### src/rtl/decode_ctrl_pipe.sv
`timescale 1ns/1ps
// Registered RV32 control decoder feeding the ID/EX boundary.
// Also handles load-use stalls, flush bubbles and the multi-cycle MUL hold.
module decode_ctrl_pipe #(
    parameter int MUL_CYCLES = 4,
    parameter bit ENABLE_M   = 1'b1,
    parameter int ALUCTR_W   = 4
) (
    input  logic                clk,
    input  logic                rst_n,
    input  logic                in_valid,
    input  logic [31:0]         in_instr,
    output logic                in_ready,
    input  logic                flush,
    output logic                ex_valid,
    output logic                ex_reg_write,
    output logic                ex_alu_src1,
    output logic                ex_alu_src2,
    output logic                ex_pc_src,
    output logic                ex_not_zero,
    output logic                ex_pc_data_ctr,
    output logic                ex_mem_write,
    output logic                ex_mem_read,
    output logic                ex_mem_to_reg,
    output logic [ALUCTR_W-1:0] ex_alu_ctr,
    output logic [2:0]          ex_data_type,
    output logic [4:0]          ex_rd,
    output logic                illegal,
    output logic                mul_busy
);

    localparam int CNT_W = (MUL_CYCLES > 1) ? $clog2(MUL_CYCLES) : 1;
    localparam logic [CNT_W-1:0] MUL_HOLD = CNT_W'(MUL_CYCLES - 1);

    localparam logic [6:0] OP_REG    = 7'h33;
    localparam logic [6:0] OP_IMM    = 7'h13;
    localparam logic [6:0] OP_LOAD   = 7'h03;
    localparam logic [6:0] OP_STORE  = 7'h23;
    localparam logic [6:0] OP_BRANCH = 7'h63;
    localparam logic [6:0] OP_LUI    = 7'h37;
    localparam logic [6:0] OP_AUIPC  = 7'h17;
    localparam logic [6:0] OP_JAL    = 7'h6F;
    localparam logic [6:0] OP_JALR   = 7'h67;

    localparam logic [ALUCTR_W-1:0] ALU_ADD   = ALUCTR_W'(0);
    localparam logic [ALUCTR_W-1:0] ALU_SUB   = ALUCTR_W'(1);
    localparam logic [ALUCTR_W-1:0] ALU_AND   = ALUCTR_W'(2);
    localparam logic [ALUCTR_W-1:0] ALU_OR    = ALUCTR_W'(3);
    localparam logic [ALUCTR_W-1:0] ALU_XOR   = ALUCTR_W'(4);
    localparam logic [ALUCTR_W-1:0] ALU_SLT   = ALUCTR_W'(5);
    localparam logic [ALUCTR_W-1:0] ALU_SLTU  = ALUCTR_W'(6);
    localparam logic [ALUCTR_W-1:0] ALU_SRA   = ALUCTR_W'(7);
    localparam logic [ALUCTR_W-1:0] ALU_SRL   = ALUCTR_W'(8);
    localparam logic [ALUCTR_W-1:0] ALU_SLL   = ALUCTR_W'(9);
    localparam logic [ALUCTR_W-1:0] ALU_MUL   = ALUCTR_W'(10);
    localparam logic [ALUCTR_W-1:0] ALU_LUI   = ALUCTR_W'(11);
    localparam logic [ALUCTR_W-1:0] ALU_AUIPC = ALUCTR_W'(12);
    localparam logic [ALUCTR_W-1:0] ALU_JUMP  = ALUCTR_W'(13);

    localparam logic [2:0] DT_RIL    = 3'd0;
    localparam logic [2:0] DT_STORE  = 3'd1;
    localparam logic [2:0] DT_BRANCH = 3'd2;
    localparam logic [2:0] DT_JAL    = 3'd4;
    localparam logic [2:0] DT_UPPER  = 3'd5;
    localparam logic [2:0] DT_SHIFT  = 3'd6;

    typedef struct packed {
        logic                regWrite;
        logic                aluSrc1;
        logic                aluSrc2;
        logic                pcSrc;
        logic                notZero;
        logic                pcDataCtr;
        logic                memWrite;
        logic                memRead;
        logic                memToReg;
        logic [ALUCTR_W-1:0] aluCtr;
        logic [2:0]          dataType;
        logic [4:0]          rd;
    } ctrl_t;

    logic [6:0] opcode;
    logic [2:0] funct3;
    logic [6:0] funct7;
    logic [4:0] rs1;
    logic [4:0] rs2;
    logic [4:0] rd;

    assign opcode = in_instr[6:0];
    assign rd     = in_instr[11:7];
    assign funct3 = in_instr[14:12];
    assign rs1    = in_instr[19:15];
    assign rs2    = in_instr[24:20];
    assign funct7 = in_instr[31:25];

    ctrl_t      dec;
    logic       decErr;
    logic       useRs1;
    logic       useRs2;
    logic       isMul;

    ctrl_t      exCtrlQ;
    logic       exValidQ;
    logic       illegalQ;
    logic       mulBusyQ;
    logic [CNT_W-1:0] mulCnt;

    always_comb begin
        // NOTE: every decode output gets a default first so no path infers a latch.
        dec    = '0;
        decErr = 1'b0;
        useRs1 = 1'b0;
        useRs2 = 1'b0;
        isMul  = 1'b0;
        case (opcode)
            OP_REG: begin
                useRs1       = 1'b1;
                useRs2       = 1'b1;
                dec.regWrite = 1'b1;
                dec.rd       = rd;
                case (funct7)
                    7'h00: begin
                        case (funct3)
                            3'd0:    dec.aluCtr = ALU_ADD;
                            3'd1:    dec.aluCtr = ALU_SLL;
                            3'd2:    dec.aluCtr = ALU_SLT;
                            3'd3:    dec.aluCtr = ALU_SLTU;
                            3'd4:    dec.aluCtr = ALU_XOR;
                            3'd5:    dec.aluCtr = ALU_SRL;
                            3'd6:    dec.aluCtr = ALU_OR;
                            default: dec.aluCtr = ALU_AND;
                        endcase
                    end
                    7'h20: begin
                        if (funct3 == 3'd0)      dec.aluCtr = ALU_SUB;
                        else if (funct3 == 3'd5) dec.aluCtr = ALU_SRA;
                        else                     decErr     = 1'b1;
                    end
                    7'h01: begin
                        if (ENABLE_M && funct3 == 3'd0) begin
                            dec.aluCtr = ALU_MUL;
                            isMul      = 1'b1;
                        end else begin
                            decErr = 1'b1;
                        end
                    end
                    default: decErr = 1'b1;
                endcase
            end
            OP_IMM: begin
                useRs1       = 1'b1;
                dec.regWrite = 1'b1;
                dec.aluSrc2  = 1'b1;
                dec.rd       = rd;
                case (funct3)
                    3'd0: dec.aluCtr = ALU_ADD;
                    3'd2: dec.aluCtr = ALU_SLT;
                    3'd3: dec.aluCtr = ALU_SLTU;
                    3'd4: dec.aluCtr = ALU_XOR;
                    3'd6: dec.aluCtr = ALU_OR;
                    3'd7: dec.aluCtr = ALU_AND;
                    3'd1: begin
                        dec.dataType = DT_SHIFT;
                        if (funct7 == 7'h00) dec.aluCtr = ALU_SLL;
                        else                 decErr     = 1'b1;
                    end
                    default: begin
                        dec.dataType = DT_SHIFT;
                        if (funct7 == 7'h00)      dec.aluCtr = ALU_SRL;
                        else if (funct7 == 7'h20) dec.aluCtr = ALU_SRA;
                        else                      decErr     = 1'b1;
                    end
                endcase
            end
            OP_LOAD: begin
                useRs1       = 1'b1;
                dec.regWrite = 1'b1;
                dec.aluSrc2  = 1'b1;
                dec.memRead  = 1'b1;
                dec.memToReg = 1'b1;
                dec.aluCtr   = ALU_ADD;
                dec.rd       = rd;
                decErr       = (funct3 == 3'd3) || (funct3 == 3'd6) || (funct3 == 3'd7);
            end
            OP_STORE: begin
                useRs1       = 1'b1;
                useRs2       = 1'b1;
                dec.aluSrc2  = 1'b1;
                dec.memWrite = 1'b1;
                dec.aluCtr   = ALU_ADD;
                dec.dataType = DT_STORE;
                decErr       = (funct3 > 3'd2);
            end
            OP_BRANCH: begin
                useRs1       = 1'b1;
                useRs2       = 1'b1;
                dec.pcSrc    = 1'b1;
                dec.dataType = DT_BRANCH;
                // The ALU result is tested against zero; notZero picks the sense.
                case (funct3)
                    3'd0: begin dec.aluCtr = ALU_SUB;  dec.notZero = 1'b0; end
                    3'd1: begin dec.aluCtr = ALU_SUB;  dec.notZero = 1'b1; end
                    3'd4: begin dec.aluCtr = ALU_SLT;  dec.notZero = 1'b1; end
                    3'd5: begin dec.aluCtr = ALU_SLT;  dec.notZero = 1'b0; end
                    3'd6: begin dec.aluCtr = ALU_SLTU; dec.notZero = 1'b1; end
                    3'd7: begin dec.aluCtr = ALU_SLTU; dec.notZero = 1'b0; end
                    default: decErr = 1'b1;
                endcase
            end
            OP_LUI: begin
                dec.regWrite = 1'b1;
                dec.aluSrc2  = 1'b1;
                dec.aluCtr   = ALU_LUI;
                dec.dataType = DT_UPPER;
                dec.rd       = rd;
            end
            OP_AUIPC: begin
                dec.regWrite = 1'b1;
                dec.aluSrc1  = 1'b1;
                dec.aluSrc2  = 1'b1;
                dec.aluCtr   = ALU_AUIPC;
                dec.dataType = DT_UPPER;
                dec.rd       = rd;
            end
            OP_JAL: begin
                dec.regWrite = 1'b1;
                dec.aluSrc1  = 1'b1;
                dec.pcSrc    = 1'b1;
                dec.aluCtr   = ALU_JUMP;
                dec.dataType = DT_JAL;
                dec.rd       = rd;
            end
            OP_JALR: begin
                useRs1        = 1'b1;
                dec.regWrite  = 1'b1;
                dec.aluSrc1   = 1'b1;
                dec.pcSrc     = 1'b1;
                dec.pcDataCtr = 1'b1;
                dec.aluCtr    = ALU_JUMP;
                dec.dataType  = DT_RIL;
                dec.rd        = rd;
                decErr        = (funct3 != 3'd0);
            end
            default: decErr = 1'b1;
        endcase
    end

    logic holdActive;
    logic loadUse;
    logic accept;

    assign holdActive = (mulCnt != '0);
    assign loadUse    = exValidQ && exCtrlQ.memRead && (exCtrlQ.rd != 5'd0) &&
                        ((useRs1 && rs1 == exCtrlQ.rd) || (useRs2 && rs2 == exCtrlQ.rd));
    assign in_ready   = !flush && !holdActive && !loadUse;
    assign accept     = in_valid && in_ready;

    always_ff @(posedge clk or negedge rst_n) begin
        // NOTE: non-blocking so every register samples pre-edge values.
        if (!rst_n) begin
            exValidQ <= 1'b0;
            exCtrlQ  <= '0;
            illegalQ <= 1'b0;
            mulBusyQ <= 1'b0;
            mulCnt   <= '0;
        end else if (flush) begin
            exValidQ <= 1'b0;
            exCtrlQ  <= '0;
            illegalQ <= 1'b0;
            mulBusyQ <= 1'b0;
            mulCnt   <= '0;
        end else if (holdActive) begin
            illegalQ <= 1'b0;
            mulBusyQ <= (mulCnt != CNT_W'(1));
            mulCnt   <= mulCnt - CNT_W'(1);
        end else if (accept && !decErr) begin
            exValidQ <= 1'b1;
            exCtrlQ  <= dec;
            illegalQ <= 1'b0;
            mulBusyQ <= isMul && (MUL_HOLD != '0);
            mulCnt   <= isMul ? MUL_HOLD : '0;
        end else begin
            // Stall, idle or illegal accept: all leave a bubble behind.
            exValidQ <= 1'b0;
            exCtrlQ  <= '0;
            illegalQ <= accept && decErr;
            mulBusyQ <= 1'b0;
            mulCnt   <= '0;
        end
    end

    assign ex_valid       = exValidQ;
    assign ex_reg_write   = exCtrlQ.regWrite;
    assign ex_alu_src1    = exCtrlQ.aluSrc1;
    assign ex_alu_src2    = exCtrlQ.aluSrc2;
    assign ex_pc_src      = exCtrlQ.pcSrc;
    assign ex_not_zero    = exCtrlQ.notZero;
    assign ex_pc_data_ctr = exCtrlQ.pcDataCtr;
    assign ex_mem_write   = exCtrlQ.memWrite;
    assign ex_mem_read    = exCtrlQ.memRead;
    assign ex_mem_to_reg  = exCtrlQ.memToReg;
    assign ex_alu_ctr     = exCtrlQ.aluCtr;
    assign ex_data_type   = exCtrlQ.dataType;
    assign ex_rd          = exCtrlQ.rd;
    assign illegal        = illegalQ;
    assign mul_busy       = mulBusyQ;

endmodule

### config.mk
export PLATFORM = asap7
export DESIGN_NAME = decode_ctrl_pipe
export DESIGN_NICKNAME = d
export VERILOG_FILES = /design/src/rtl/decode_ctrl_pipe.sv
export SDC_FILE = /design/constraint.sdc
export NUM_CORES = 1
export LEC_CHECK = 0
export BUFFER_PORTS_ARGS = -buffer_cell BUFx2_ASAP7_75t_R
export CAP_MARGIN = 10
export CORE_ASPECT_RATIO = 0.75
export CORE_MARGIN = 1
export CORE_UTILIZATION = 31
export CORNER = WC
export CTS_BUF_LIST = BUFx4_ASAP7_75t_R
export DETAILED_ROUTE_END_ITERATION = 7
export GPL_TIMING_DRIVEN = 0
export PLACE_DENSITY_LB_ADDON = 0.1
export SYNTH_ARGS = -nofsm -noshare
export SYNTH_HDL_FRONTEND = slang
export SYNTH_SLANG_ARGS = --single-unit
export TNS_END_PERCENT = 100
### constraint.sdc
# times in ps, capacitances in fF
create_clock -name clk -period 450 [get_ports clk]
set_input_delay 67.5 -clock clk [delete_from_list [all_inputs] [get_ports clk]]
set_output_delay 67.5 -clock clk [all_outputs]
set_load 0.5 [all_outputs]
== Word level (Yosys, flattened, before mapping) ==
Index checks and enable logic that the tools add are counted.

* Register bits after elaboration: 26
* Input bits: 36

* Add/subtract/negate cells: 1
* Order comparisons: 1
* Equal/unequal tests: 22
* Mux-type cells: 54
* Reduce and logical (&&, ||, !) cells: 37

{| class="wikitable"
|+ Operators by type and width
! kind !! number
|-
| $mux 21 || 3
|-
| $pmux 4 s7 || 2
|-
| $mux 1 || 29
|-
| $eq 7x6->1 const B || 4
|-
| $pmux 4 s6 || 1
|-
| $eq 7x7->1 const B || 3
|-
| $reduce_or 6->1 || 3
|-
| $pmux 3 s5 || 1
|-
| $reduce_or 3->1 || 5
|-
| $eq 7x5->1 const B || 2
|-
| $eq 3x3->1 const B || 4
|-
| $mux 3 || 4
|-
| $mux 4 || 3
|-
| $pmux 4 s3 || 1
|-
| $eq 5x5->1 || 2
|-
| $logic_and 1x1->1 || 10
|-
| $mux 2 || 5
|-
| $reduce_or 2->1 || 5
|-
| $pmux 3 s3 || 1
|-
| $eq 7x1->1 const B || 1
|-
| $eq 7x2->1 const B || 1
|-
| $logic_not 7->1 || 1
|-
| $pmux 1 s7 || 1
|-
| $reduce_or 7->1 || 1
|-
| other kinds (16) || 22
|}

== Longest topological paths before layout ==
Gate-level depths: netlist of the first run.

* Word-level depth: 13
* Depth in mapped cells: 9
* Mapped depth without buffers: 6

== Least setup slack after synthesis of the first run ==
OpenSTA, ideal clock, no wires.

* Path kind: input to register
* From: input port in_instr[6]
* To: register mulBusyQ (netlist: mul_busy)
* Library setup time: 41.0 ps
* Arrival: 463.7 ps
* Setup slack: -54.8 ps
* Stages on the path: 9
* Path buffers: 3
* Cell sequence: BUFx3 > INVx1 > OR4x1 > OA211x2 > OR5x1 > OR4x1 > BUFx6f > BUFx12f > OAI22x1

* Cells in the longest elaborated chain, start to end: 13
* Elaborated cells between the ends (all ways): 28
* Classes of those cells: eq/ne (9); mux (7); reduce/logical (12)

{| class="wikitable"
|+ RTL lines
! what !! line !! text
|-
| start, declared || 12 || <nowiki>input logic [31:0] in_instr,</nowiki>
|-
| $eq 7x7->1, or another cell as far along || 115 || <nowiki>case (opcode)</nowiki>
|-
| $reduce_or 6->1 (no line) / $reduce_or 3->1 (equally long branches) || - ||
|-
| $mux 1 || 115 ||
|-
| $logic_and 1x1->1 || 254 || <nowiki>((useRs1 && rs1 == exCtrlQ.rd) || (useRs2 && rs2 == exCtrlQ.rd));</nowiki>
|-
| $logic_or 1x1->1 || 254 ||
|-
| $logic_and 1x1->1 || 253 || <nowiki>assign loadUse = exValidQ && exCtrlQ.memRead && (exCtrlQ.rd != 5'd0) &&</nowiki>
|-
| $logic_not 1->1 || 255 || <nowiki>assign in_ready = !flush && !holdActive && !loadUse;</nowiki>
|-
| $logic_and 1x1->1 || 255 ||
|-
| $logic_and 1x1->1 || 256 || <nowiki>assign accept = in_valid && in_ready;</nowiki>
|-
| $logic_and 1x1->1 || 276 || <nowiki>end else if (accept && !decErr) begin</nowiki>
|-
| $mux 1 * || 276 ||
|-
| $mux 1 * || 272 || <nowiki>end else if (holdActive) begin</nowiki>
|-
| $mux 1 * || 266 || <nowiki>end else if (flush) begin</nowiki>
|-
| end signal, assigned || 274 || <nowiki>mulBusyQ <= (mulCnt != CNT_W'(1));</nowiki>
|-
| end signal, assigned || 280 || <nowiki>mulBusyQ <= isMul && (MUL_HOLD != '0);</nowiki>
|-
| end, declared || 105 || <nowiki>logic mulBusyQ;</nowiki>
|}

Mark *: on every way between the ends. The rest lies on a longest branch, timed or not.
A chain may end at the register's enable or synchronous reset.

== Worst setup path in the final report of the first run ==
* From: register exCtrlQ, in the netlist ex_rd[0]
* To: output port in_ready

* Cells in the longest elaborated chain, start to end: 6
* Elaborated cells between the ends (all ways): 10
* Classes of those cells: eq/ne (2); reduce/logical (8)

{| class="wikitable"
|+ RTL lines
! what !! line !! text
|-
| start, declared || 102 || <nowiki>ctrl_t exCtrlQ;</nowiki>
|-
| start signal, assigned || 262 || <nowiki>exCtrlQ <= '0;</nowiki>
|-
| start signal, assigned || 268 || <nowiki>exCtrlQ <= '0;</nowiki>
|-
| start signal, assigned || 278 || <nowiki>exCtrlQ <= dec;</nowiki>
|-
| $eq 5x5->1 || 254 ||
|-
| $logic_and 1x1->1 || 254 ||
|-
| $logic_or 1x1->1 || 254 ||
|-
| $logic_and 1x1->1 * || 253 ||
|-
| $logic_not 1->1 * || 255 ||
|-
| $logic_and 1x1->1 * || 255 ||
|-
| end, declared || 13 || <nowiki>output logic in_ready,</nowiki>
|}

Marked as above.

==> metrics.md, run 1 <==
| Metric | Value |
|---|---|
| Average wire per standard cell | `1.86 µm` |
| Ports | `61` |
| Length of routed M3 wiring | `288 µm` |
| Synthesis warning total | `1` |
| Crit-path most repeated cell | `AO21x1` |
| Number of endpoints with negative hold slack in the final report | `0` |
| Post-route worst hold slack | `approximately 4.7 ps` |
| Global-route wire length before repair | `about 1100 µm` |
| Headroom to the max-slew limit | `a little under half` |
| Relative contribution of combinational cells to total power | `28.0%` |
| Largest net degree at the start of global routing | `26` |
| Skew-Pair Late Insertion Delay | `80 ps` |
| Starting DRC count in detailed routing | `between 70 and 80` |
| Post-route worst setup slack | `-74.4 ps` |
| Dpl hpwl | `535 µm` |
| Number of distinct library cells after synthesis | `29` |
| Clk root buf | `BUFx4` |
| Max Root-Sink Buffers | `2` |
| Mean cell area of the mapped netlist | `0.130 µm²` |
| Yosys reg bits | `25` |
| Maximum fanout along the worst path | `3` |
| Starting density of the core | `between 30% and 40%` |
| Largest delay contributor family on the critical path | `flip-flops` |
| Count of buffering cells on the critical path with inverters included | `1` |
| Worst reg2reg startpoint | `ex_rd[4]` |
| Type of the tightest min-delay check | `primary input to asynchronous set/reset pin` |
| Number of hold buffers added after CTS | `0` |
| I/O Buffers | `56` |
| Area enclosed by the die boundary | `133 µm²` |
| Amount of wire on M4 after detailed routing | `66 µm` |
| Share of async-settable or async-resettable flops after synthesis | `100%` |
| Routability congestion estimate | `approximately 0.54` |
| Worst slew pin tran | `171 ps` |
| Main combinational cell family by area after synthesis | `simple AND/OR/NAND/NOR gates` |
| Number of maximum-capacitance constraint violations | `0` |
| Net count reported at finish | `350` |
| Sequential Power Share | `36.7%` |
| Slowest stage cell, crit path | `DFFASRHQNx1` |
| Fin. max-slew vios | `0` |
| Number of buffers inserted during clock tree synthesis | `3` |
| TritonCTS clock tree | `built` |
| Result of the run | `finished, violations left` |
| CP peak stage delay | `108 ps` |
| Synth-to-layout area growth | `32.4%` |
| Most instantiated flip-flop cell in the synthesis netlist | `DFFASRHQNx1` |
| Std cell rows | `30` |
| Width of the die | `13.0 µm` |
| Arrival time of data at the critical path endpoint | `around 460 ps` |
| Share of the synthesized area in the top cell type | `33.8%` |
| Part of the Yosys area used for sequential elements | `33.8%` |
| Cell accounting for the most synthesized area | `DFFASRHQNx1` |
| Layout Skew | `slightly below 7 ps` |
| Clock sink total | `25` |
| Share of the clock period used by the worst path | `117%` |
| Synth top cells by count | `INVx1 (37), DFFASRHQNx1 (25), OAI22x1 (21)` |
| Placed standard-cell area | `35.2 µm²` |
| Design Power | `0.0766 mW` |
| Routed via count divided by cell count | `6.36` |
| Remaining global-route overflow | `0` |
| Post-synthesis share of cell area spent on full adders, half adders and majority gates | `0%` |
| Unrepaired setup endpoints after global routing | `true` |
| CP startpoint kind | `flop` |
| Final antenna diode count | `0` |
| Violated checks | `negative setup slack` |
| NetSw | `around 0.028 mW` |
| Total Routed Length | `694 µm` |
| Worst vdd rail ir drop | `0.970 mV` |
| Post-synthesis share of cell area spent on and, or, nand and nor gates | `24.5%` |
| Instance count of the mapped netlist | `roughly 220` |
| Core box area | `88.4 µm²` |
| Clock transition at the register clock pins on the worst setup and hold paths after CTS | `45 ps` |
| Switching share of total power | `36.4%` |
| Start-to-end type of the worst setup path | `flop to primary output` |
| M2 wire length | `approximately 310 µm` |
| Required arrival time at the worst endpoint | `383 ps` |
| Compound-gate portion of the synthesized area | `23.7%` |
| Maximum level of the CTS H-tree | `1` |
| Finish-stage setup viols | `22` |
| Drt pass-1 iters | `2` |
| Tmin final | `524 ps` |
| Height of the die | `10.2 µm` |
| Total routing resource utilization after global routing | `6.35%` |
| Remaining number of nets flagged by the antenna check after routing | `0` |
| Part of the power in the clock network | `between 30% and 40%` |
| Drc violations | `0` |
| Internal power contribution | `0.0483 mW` |
| Leakage power of the design | `around 430 nW` |
| Largest cells by area after synthesis | `DFFASRHQNx1 (34%), OAI22x1 (11%), INVx1 (5.8%), XNOR2x2 (5.7%), OR3x1 (4.4%)` |
| Cell area after layout | `37.1 µm²` |
| Synthesized area | `28.0 µm²` |
| Total power per unit cell area | `2060 mW/mm²` |
| Number of global-route vias before repair | `roughly 2,200` |
| Crit path capture type | `primary output` |
| F_max | `1910 MHz` |
| Share of cells above drive strength 1 | `approximately 41%` |
| Utilization of the core after routing | `roughly two fifths` |
| Most frequent cell after synthesis | `INVx1` |
| Via count | `2,372` |
| Critical Path Start | `ex_rd[0]` |
| Parity-gate share of the synthesized area counting xor and xnor cells | `6.30%` |
| Total negative slack | `-191 ps` |
| Critical path cell sequence | `XNOR2x2 -> OR5x1 -> AO21x1 -> AO21x1 -> AND4x1 -> BUFx3` |
==> sequential cells by signal, summed over array words and instances (netlist names) <==
signal	count
ex_alu_src1	1
ex_reg_write	1
illegal	1
ex_rd	5
ex_valid	1
ex_mem_write	1
ex_alu_src2	1
ex_not_zero	1
ex_alu_ctr	4
mulCnt	2
ex_pc_src	1
ex_data_type	3
ex_mem_read	1
mul_busy	1
ex_pc_data_ctr	1
==> routing by layer <==
layer / up-vias / track usage (%) / share of wire, %
M5: 0 / 1.62 / 3.9
M7: - / 0 / 0
M4: 34 / 2.52 / 9.5
M2: 1273 / 16.3 / 45
M6: 0 / 0 / 0
M3: 142 / 10.8 / 41
M1: 923 / - / -
==> cells in the final DEF, fill, tap and decap left out, drive strengths merged <==
cell,count
AO22,1
AND5,1
NOR2,2
OR4,7
TIEHI,25
AO21,11
AOI211,2
OR2,11
DFFASRHQN,25
OAI22,21
AND2,4
NAND2,13
AOI21,2
OAI21,4
AND4,5
OR5,10
XNOR2,10
INV,39
XOR2,1
BUF,87
OA211,7
AND3,4
NOR3,1
OR3,14
OA21,6
==> metrics by stage <==
stage                     setup slack (ps)  cells
after floorplan                      -34.1    239
after global placement               -84.8    355
after detailed placement             -85.7    355
after CTS                            -77.8    372
after global routing                 -87.1    373
final                                -74.4    373
==> timing repair <==
item,CTS,global route
setup endpoints to repair,21,25
cloned,2,0
hold endpoints to repair,0,0
pin swaps,5,0
resized for setup,8,0
setup buffers,11,1
==> worst register-to-register path: cells and delay by family (launching register included) <==
| kind | cells | stage delay [ps] |
|---|---|---|
| AND/OR/NAND/NOR | 3 | 164 |
| AO/OA/AOI/OAI | 2 | 37 |
| flip-flops | 1 | 111 |
| buffers and inverters | 3 | 116 |
==> area by class of cell <==
| type | count | area [µm²] |
|---|---|---|
| Multi-Input combinational cell | 137 | 15.3 |
| Inverter | 38 | 1.74 |
| Clock buffer | 3 | 0.306 |
| Tap cell | 60 | 1.75 |
| Buffer | 14 | 1.75 |
| Timing Repair Buffer | 70 | 5.64 |
| Clock inverter | 1 | 0.0875 |
| Sequential cell | 25 | 9.48 |
| Fill cell | 469 | 51.2 |
| Tie cell | 25 | 1.09 |
==> power by group through the flow <==
stage | Combinational (mW) | Clock (mW) | Sequential [mW]
2_1_floorplan | 0.0132 | 0 | 0.0291
3_3_place_gp | 0.0209 | 0 | 0.0291
4_1_cts | 0.0214 | 0.0281 | 0.0281
6_report | 0.0214 | 0.0270 | 0.0281
3_5_place_dp | 0.0209 | 0 | 0.0291
5_1_grt | 0.0226 | 0.0296 | 0.0281
==> kinds of logic after synthesis <==
kind of cell,after synthesis
other,1
AO/OA/AOI/OAI,54
flip-flops,25
AND/OR/NAND/NOR,72
XOR/XNOR,11
buffers and inverters,52
==> final timing paths <==
kind	to	slack [ps]	cells past startpoint
max	in_ready	-74	6
min	mulCnt[1]	5	1
max reg2reg	ex_not_zero	-8	8
min reg2reg	ex_data_type[0]	83	1
max in group asynchronous	ex_data_type[1]	397	1
min in group clk	mul_busy	7	2
Power figures use the tool's default switching activity.
==> run 2: changes to the inputs <==
clock period = 470 ps   (was 450 ps; I/O delays follow)
==> run 2 against run 1 <==
Effect of this change: the flow still finishes with violations (negative setup slack); critical endpoint unchanged; first-iteration DRC count fell by 28%; cell count unchanged; sequential share of layout area rose by 0.070 points; flip-flop and latch count is the same; clock skew down 1.7 ps; sequential power is 4% lower; clock-buffer cell count stayed put.
==> metrics.md, run 2 (synthesized netlist as in run 1, its figures left out) <==
| Metric | Value |
|---|---|
| I/O Buffers | `56 (unchanged)` |
| Finish-stage setup viols | `25 (was 22)` |
| Starting density of the core | `31.7% (unchanged)` |
| Unrepaired setup endpoints after global routing | `true (unchanged)` |
| Part of the power in the clock network | `35.5% (was 35.3%)` |
| Maximum fanout along the worst path | `4 (was 3)` |
| Top library cells by usage in the layout, fill and taps aside | `BUFx2 (72), INVx1 (36), DFFASRHQNx1 (25), TIEHIx1 (25), OAI22x1 (21) (was BUFx2 (69), INVx1 (36), DFFASRHQNx1 (25), TIEHIx1 (25), OAI22x1 (21))` |
| Worst vdd rail ir drop | `1.09 mV (was 0.970 mV)` |
| Utilization of the core after routing | `41.9% (was 42.0%)` |
| Worst slew pin tran | `177 ps (was 171 ps)` |
| Crit-path most repeated cell | `AO21x1 (unchanged)` |
| Area enclosed by the die boundary | `133 µm² (unchanged)` |
| Number of flip-flops under the largest register name | `5 (unchanged)` |
| Routed via count divided by cell count | `6.32 (was 6.36)` |
| CP peak stage delay | `123 ps (was 108 ps)` |
| Fin. max-slew vios | `0 (unchanged)` |
| F_max | `1840 MHz` |
| TritonCTS clock tree | `built (unchanged)` |
| Total power per unit cell area | `1990 mW/mm² (was 2060 mW/mm²)` |
| Tmin final | `545 ps` |
| Number of hold buffers added after CTS | `0 (unchanged)` |
| Result of the run | `finished, violations left (unchanged)` |
| Starting DRC count in detailed routing | `53 (was 74)` |
| Required arrival time at the worst endpoint | `400 ps (was 383 ps)` |
| CP startpoint kind | `flop (unchanged)` |
| NetSw | `0.0269 mW (was 0.0279 mW)` |
| Remaining global-route overflow | `0 (unchanged)` |
| Largest net degree at the start of global routing | `26 (unchanged)` |
| Clock transition at the register clock pins on the worst setup and hold paths after CTS | `43 ps (was 45 ps)` |
| Width of the die | `13.0 µm (unchanged)` |
| Post-route worst setup slack | `-74.6 ps (was -74.4 ps)` |
| Drc violations | `0 (unchanged)` |
| Leakage power of the design | `427 nW (was 432 nW)` |
| Height of the die | `10.2 µm (unchanged)` |
| Crit path capture type | `primary output (unchanged)` |
| Violated checks | `negative setup slack (unchanged)` |
| Critical path cell sequence | `XNOR2x2 -> OR5x1 -> AO21x1 -> AO21x1 -> AND4x1 -> BUFx3 (unchanged)` |
| Internal power contribution | `0.0462 mW (was 0.0483 mW)` |
| Drt pass-1 iters | `3 (was 2)` |
| Slowest stage cell, crit path | `DFFASRHQNx1 (unchanged)` |
| Arrival time of data at the critical path endpoint | `474 ps (was 457 ps)` |
| Net count reported at finish | `350 (unchanged)` |
| Routability congestion estimate | `0.550 (was 0.539)` |
| Type of the tightest min-delay check | `primary input to asynchronous set/reset pin (unchanged)` |
| Via count | `2,357 (was 2,372)` |
| Relative contribution of combinational cells to total power | `27.9% (was 28.0%)` |
| Placed standard-cell area | `35.2 µm² (unchanged)` |
| Switching share of total power | `36.6% (was 36.4%)` |
| Skew-Pair Late Insertion Delay | `79 ps (was 80 ps)` |
| Average wire per standard cell | `1.84 µm (was 1.86 µm)` |
| Maximum level of the CTS H-tree | `1 (unchanged)` |
| Clock sink total | `25 (unchanged)` |
| Most common cell after layout, fill and taps aside | `BUFx2 (unchanged)` |
| Cell area after layout | `37.0 µm² (was 37.1 µm²)` |
| Dpl hpwl | `533 µm (was 535 µm)` |
| Total routing resource utilization after global routing | `6.16% (was 6.35%)` |
| Total Routed Length | `685 µm (was 694 µm)` |
| Max Root-Sink Buffers | `2 (unchanged)` |
| Share of cells above drive strength 1 | `41.2% (unchanged)` |
| Layout Skew | `5.14 ps (was 6.83 ps)` |
| Number of buffers inserted during clock tree synthesis | `3 (unchanged)` |
| Final antenna diode count | `0 (unchanged)` |
| Sequential Power Share | `36.6% (was 36.7%)` |
| Start-to-end type of the worst setup path | `flop to primary output (unchanged)` |
| Share of the clock period used by the worst path | `116%` |
| Global-route wire length before repair | `1030 µm (was 1060 µm)` |
| Headroom to the max-slew limit | `44.6% (was 46.6%)` |
| Clk root buf | `BUFx4 (unchanged)` |
| Std cell rows | `30 (unchanged)` |
| Design Power | `0.0735 mW (was 0.0766 mW)` |
| Core box area | `88.4 µm² (unchanged)` |
| Total negative slack | `-930 ps (was -191 ps)` |
| Number of endpoints with negative hold slack in the final report | `0 (unchanged)` |
| Ports | `61 (unchanged)` |
| Number of maximum-capacitance constraint violations | `0 (unchanged)` |
| Synth-to-layout area growth | `32.0% (was 32.4%)` |
| Remaining number of nets flagged by the antenna check after routing | `0 (unchanged)` |
| Number of global-route vias before repair | `2,103 (was 2,213)` |
-- run 2: path summary, 6_finish.rpt --
path,cells after the start,startpoint,slack (ps),endpoint
setup / recovery,6,ex_rd[0],-75,in_ready
hold / removal,1,rst_n,8,ex_pc_src
setup reg to reg,10,ex_rd[4],-42,ex_alu_src1
hold reg to reg,1,ex_data_type[2],82,ex_data_type[2]
max in group asynchronous,1,rst_n,413,ex_alu_ctr[2]
min in group clk,2,flush,11,mul_busy
-- run 2: area by class of cell --
| type | instances | area (µm²) |
|---|---|---|
| Clock inverter | 1 | 0.0875 |
| Timing Repair Buffer | 70 | 5.54 |
| Tie cell | 25 | 1.09 |
| Clock buffer | 3 | 0.306 |
| Sequential cell | 25 | 9.48 |
| Tap cell | 60 | 1.75 |
| Fill cell | 508 | 51.4 |
| Inverter | 38 | 1.74 |
| Buffer | 14 | 1.75 |
| Multi-Input combinational cell | 137 | 15.3 |
-- run 2: power by group through the flow --
stage	logic (mW)	clock network [mW]	registers (mW)
global placement	0.0200	0	0.0279
global route	0.0216	0.0280	0.0269
finish	0.0205	0.0261	0.0269
detailed placement	0.0199	0	0.0279
CTS	0.0201	0.0267	0.0269
floorplan	0.0127	0	0.0278
-- run 2: through the flow --
step                      hold slack (ps)  std cells  setup WS, ps
final                                8.05        373         -74.6
after global placement               82.7        355         -69.6
after global routing                 10.5        373         -79.8
after floorplan                      42.3        239         -17.9
after detailed placement             83.9        355         -72.1
after CTS                            9.92        366         -70.0
-- run 2: critical path, delay by kind of cell (launching register included) --
kind | cells | cell delay (ps)
AOI/OAI and AO/OA | 2 | 78
buffers and inverters | 1 | 27
DFF | 1 | 123
and+or+nand+nor | 2 | 99
xor gates and xnor gates | 1 | 67
-- run 2: routing by layer --
metal	track usage, %	share of wire, %	vias to the layer above	wire (µm)
M7	0	0	-	0
M1	-	-	923	-
M5	1.85	4.5	0	31
M4	2.40	8.8	39	60
M3	9.94	41	121	279
M2	16.2	46	1274	313
M6	0	0	0	0
-- run 2: repair_timing --
item,4_1_cts,5_1_grt
cloned,0,2
endpoints found under the setup margin,1,21
gates resized for setup,1,7
pin swaps,5,1
setup buffers,7,5
hold endpoints to repair,0,0
==> run 3: changes to the inputs <==
CORE_ASPECT_RATIO = 1.2   (was 0.75)
CORE_UTILIZATION = 50   (was 31)
GPL_TIMING_DRIVEN = unset   (was 0)
==> run 3 against run 2 <==
Effect of this change: the flow still finishes with violations (negative setup slack); utilization rose by 26 points; maximum frequency is 2.8% higher; non-clock buffer count is 17 higher; critical path depth is the same; largest cell class unchanged; power grew 2.4%; critical endpoint unchanged; largest power group unchanged; global-route usage grew 2.5 points; highest routed layer unchanged; clock power is essentially flat.
==> metrics.md, run 3 (synthesized netlist as in run 1, its figures left out) <==
| Metric | Value |
|---|---|
| Result of the run | `finished, violations left (unchanged)` |
| Violated checks | `negative setup slack (unchanged)` |
| Skew-Pair Late Insertion Delay | `78 ps (was 79 ps)` |
| Starting density of the core | `50.8% (was 31.7%)` |
| Starting DRC count in detailed routing | `40 (was 53)` |
| Average wire per standard cell | `1.58 µm (was 1.84 µm)` |
| Worst slew pin tran | `210 ps (was 177 ps)` |
| Finish-stage setup viols | `1 (was 25)` |
| Required arrival time at the worst endpoint | `400 ps (about the same)` |
| Global-route wire length before repair | `1010 µm (was 1030 µm)` |
| Worst slack, placed | `-28.3 ps (was -72.1 ps)` |
| Number of buffers inserted during clock tree synthesis | `3 (unchanged)` |
| Design Power | `0.0753 mW (was 0.0735 mW)` |
| Number of endpoints with negative hold slack in the final report | `0 (unchanged)` |
| Synth-to-layout area growth | `33.3% (was 32.0%)` |
| Total power per unit cell area | `2010 mW/mm² (was 1990 mW/mm²)` |
| NetSw | `0.0256 mW (was 0.0269 mW)` |
| Arrival time of data at the critical path endpoint | `459 ps (was 474 ps)` |
| Clock sink total | `25 (unchanged)` |
| Remaining global-route overflow | `0 (unchanged)` |
| Drt pass-1 iters | `2 (was 3)` |
| Total Routed Length | `615 µm (was 685 µm)` |
| Maximum level of the CTS H-tree | `1 (unchanged)` |
| Width of the die | `8.83 µm (was 13.0 µm)` |
| Unrepaired setup endpoints after global routing | `true (unchanged)` |
| Max Root-Sink Buffers | `2 (unchanged)` |
| Via count | `2,370 (was 2,357)` |
| Routed via count divided by cell count | `6.08 (was 6.32)` |
| Post-route worst hold slack | `13.3 ps (was 8.05 ps)` |
| Number of flip-flops under the largest register name | `5 (unchanged)` |
| Sequential Power Share | `35.8% (was 36.6%)` |
| Routability congestion estimate | `0.512 (was 0.550)` |
| Ports | `61 (unchanged)` |
| I/O Buffers | `60 (was 56)` |
| Fin. max-slew vios | `0 (unchanged)` |
| Most common cell after layout, fill and taps aside | `BUFx2 (unchanged)` |
| Post-route worst setup slack | `-59.8 ps (was -74.6 ps)` |
| Relative contribution of combinational cells to total power | `29.1% (was 27.9%)` |
| Maximum fanout along the worst path | `4 (unchanged)` |
| Share of the clock period used by the worst path | `113% (was 116%)` |
| Std cell rows | `30 (unchanged)` |
| Largest net degree at the start of global routing | `26 (unchanged)` |
| TritonCTS clock tree | `built (unchanged)` |
| Share of cells above drive strength 1 | `44.5% (was 41.2%)` |
| Tmin final | `530 ps (was 545 ps)` |
| F_max | `1890 MHz (was 1840 MHz)` |
| Area enclosed by the die boundary | `90.1 µm² (was 133 µm²)` |
| Dpl hpwl | `505 µm (was 533 µm)` |
| Clk root buf | `BUFx4 (unchanged)` |
| Switching share of total power | `34.1% (was 36.6%)` |
| Number of maximum-capacitance constraint violations | `0 (unchanged)` |
| Net count reported at finish | `367 (was 350)` |
| Drc violations | `0 (unchanged)` |
| Total routing resource utilization after global routing | `8.67% (was 6.16%)` |
| Crit path capture type | `primary output (unchanged)` |
| Leakage power of the design | `408 nW (was 427 nW)` |
| Core box area | `55.1 µm² (was 88.4 µm²)` |
| Headroom to the max-slew limit | `34.5% (was 44.6%)` |
| Worst vdd rail ir drop | `0.964 mV (was 1.09 mV)` |
| Number of global-route vias before repair | `2,252 (was 2,103)` |
| Part of the power in the clock network | `35.1% (was 35.5%)` |
| Type of the tightest min-delay check | `primary input to flop (was primary input to asynchronous set/reset pin)` |
| Internal power contribution | `0.0492 mW (was 0.0462 mW)` |
| Top library cells by usage in the layout, fill and taps aside | `BUFx2 (95), INVx1 (36), DFFASRHQNx1 (25), TIEHIx1 (25), OAI22x1 (21) (was BUFx2 (72), INVx1 (36), DFFASRHQNx1 (25), TIEHIx1 (25), OAI22x1 (21))` |
| CP startpoint kind | `flop (unchanged)` |
| Start-to-end type of the worst setup path | `flop to primary output (unchanged)` |
| Remaining number of nets flagged by the antenna check after routing | `0 (unchanged)` |
| Clock transition at the register clock pins on the worst setup and hold paths after CTS | `39 ps (was 43 ps)` |
| Layout Skew | `5.10 ps (was 5.14 ps)` |
| Final antenna diode count | `0 (unchanged)` |
| Height of the die | `10.2 µm (about the same)` |
| Utilization of the core after routing | `67.8% (was 41.9%)` |
==> run 3: cell count changes in the layout (fill, tap and decap cells not counted) <==
cell	before	now
AO21x1	11	10
AO21x2	0	1
BUFx10	0	1
BUFx12f	5	0
BUFx2	72	95
BUFx3	5	4
BUFx4	3	4
BUFx6f	2	1
INVx4	1	0
==> run 3: metal layers <==
layer  up-vias  track usage (%)  wire [µm]  share of wire [%]
M2        1271             17.6        218                 35
M4          27             2.16         53                8.6
M1         957                -          -                  -
M7           -                0          0                  0
M6           0                0          0                  0
M3         115             19.3        316                 51
M5           0             2.79         26                4.2
==> run 3: repair_timing <==
action,4_1_cts,5_1_grt
setup buffers,5,1
cloned,0,0
resized for setup,1,1
endpoints found under the setup margin,1,3
hold buffers,0,0
pin swaps,6,1
==> run 3: stage by stage <==
step	TNS (ps)	instances	cell area, µm²
6_report	-59.8	390	37.4
5_1_grt	-74.4	390	37.4
4_1_cts	-59.0	389	37.2
3_5_place_dp	-556	380	36.4
3_3_place_gp	-494	380	36.4
2_1_floorplan	-312	239	29.3
==> run 3: layout make-up <==
type | instances | area (µm²)
fill | 342 | 17.7
sequential | 25 | 9.48
timing repair buffer | 101 | 7.63
tap | 60 | 1.75
clock buffer | 4 | 0.408
inverter | 38 | 1.74
multi-input combinational | 137 | 15.3
tie | 25 | 1.09
==> run 3: power groups by stage <==
stage          logic (mW)  clock network, mW  registers, mW
4_1_cts            0.0218             0.0267         0.0270
3_3_place_gp       0.0214                  0         0.0278
3_5_place_dp       0.0217                  0         0.0279
5_1_grt            0.0230             0.0279         0.0269
2_1_floorplan      0.0127                  0         0.0278
6_report           0.0219             0.0264         0.0270
==> run 3: final timing paths <==
kind / from / slack, ps / cells past startpoint / to
setup / recovery: ex_rd[3] / -60 / 6 / in_ready
hold / removal: flush / 13 / 2 / mul_busy
setup reg to reg: ex_rd[3] / 12 / 8 / ex_alu_ctr[2]
hold reg to reg: ex_alu_src2 / 83 / 1 / ex_alu_src2
max in group asynchronous: rst_n / 414 / 1 / ex_alu_ctr[3]
min in group asynchronous: rst_n / 16 / 1 / ex_alu_src2
==> run 3: worst max-delay path, stage by stage, from the launching register on <==
cell and delay, ps:
DFFASRHQNx1 110, XNOR2x2 65, OR5x1 75, AO21x1 40, AO21x1 38, AND4x1 28
BUFx3 27
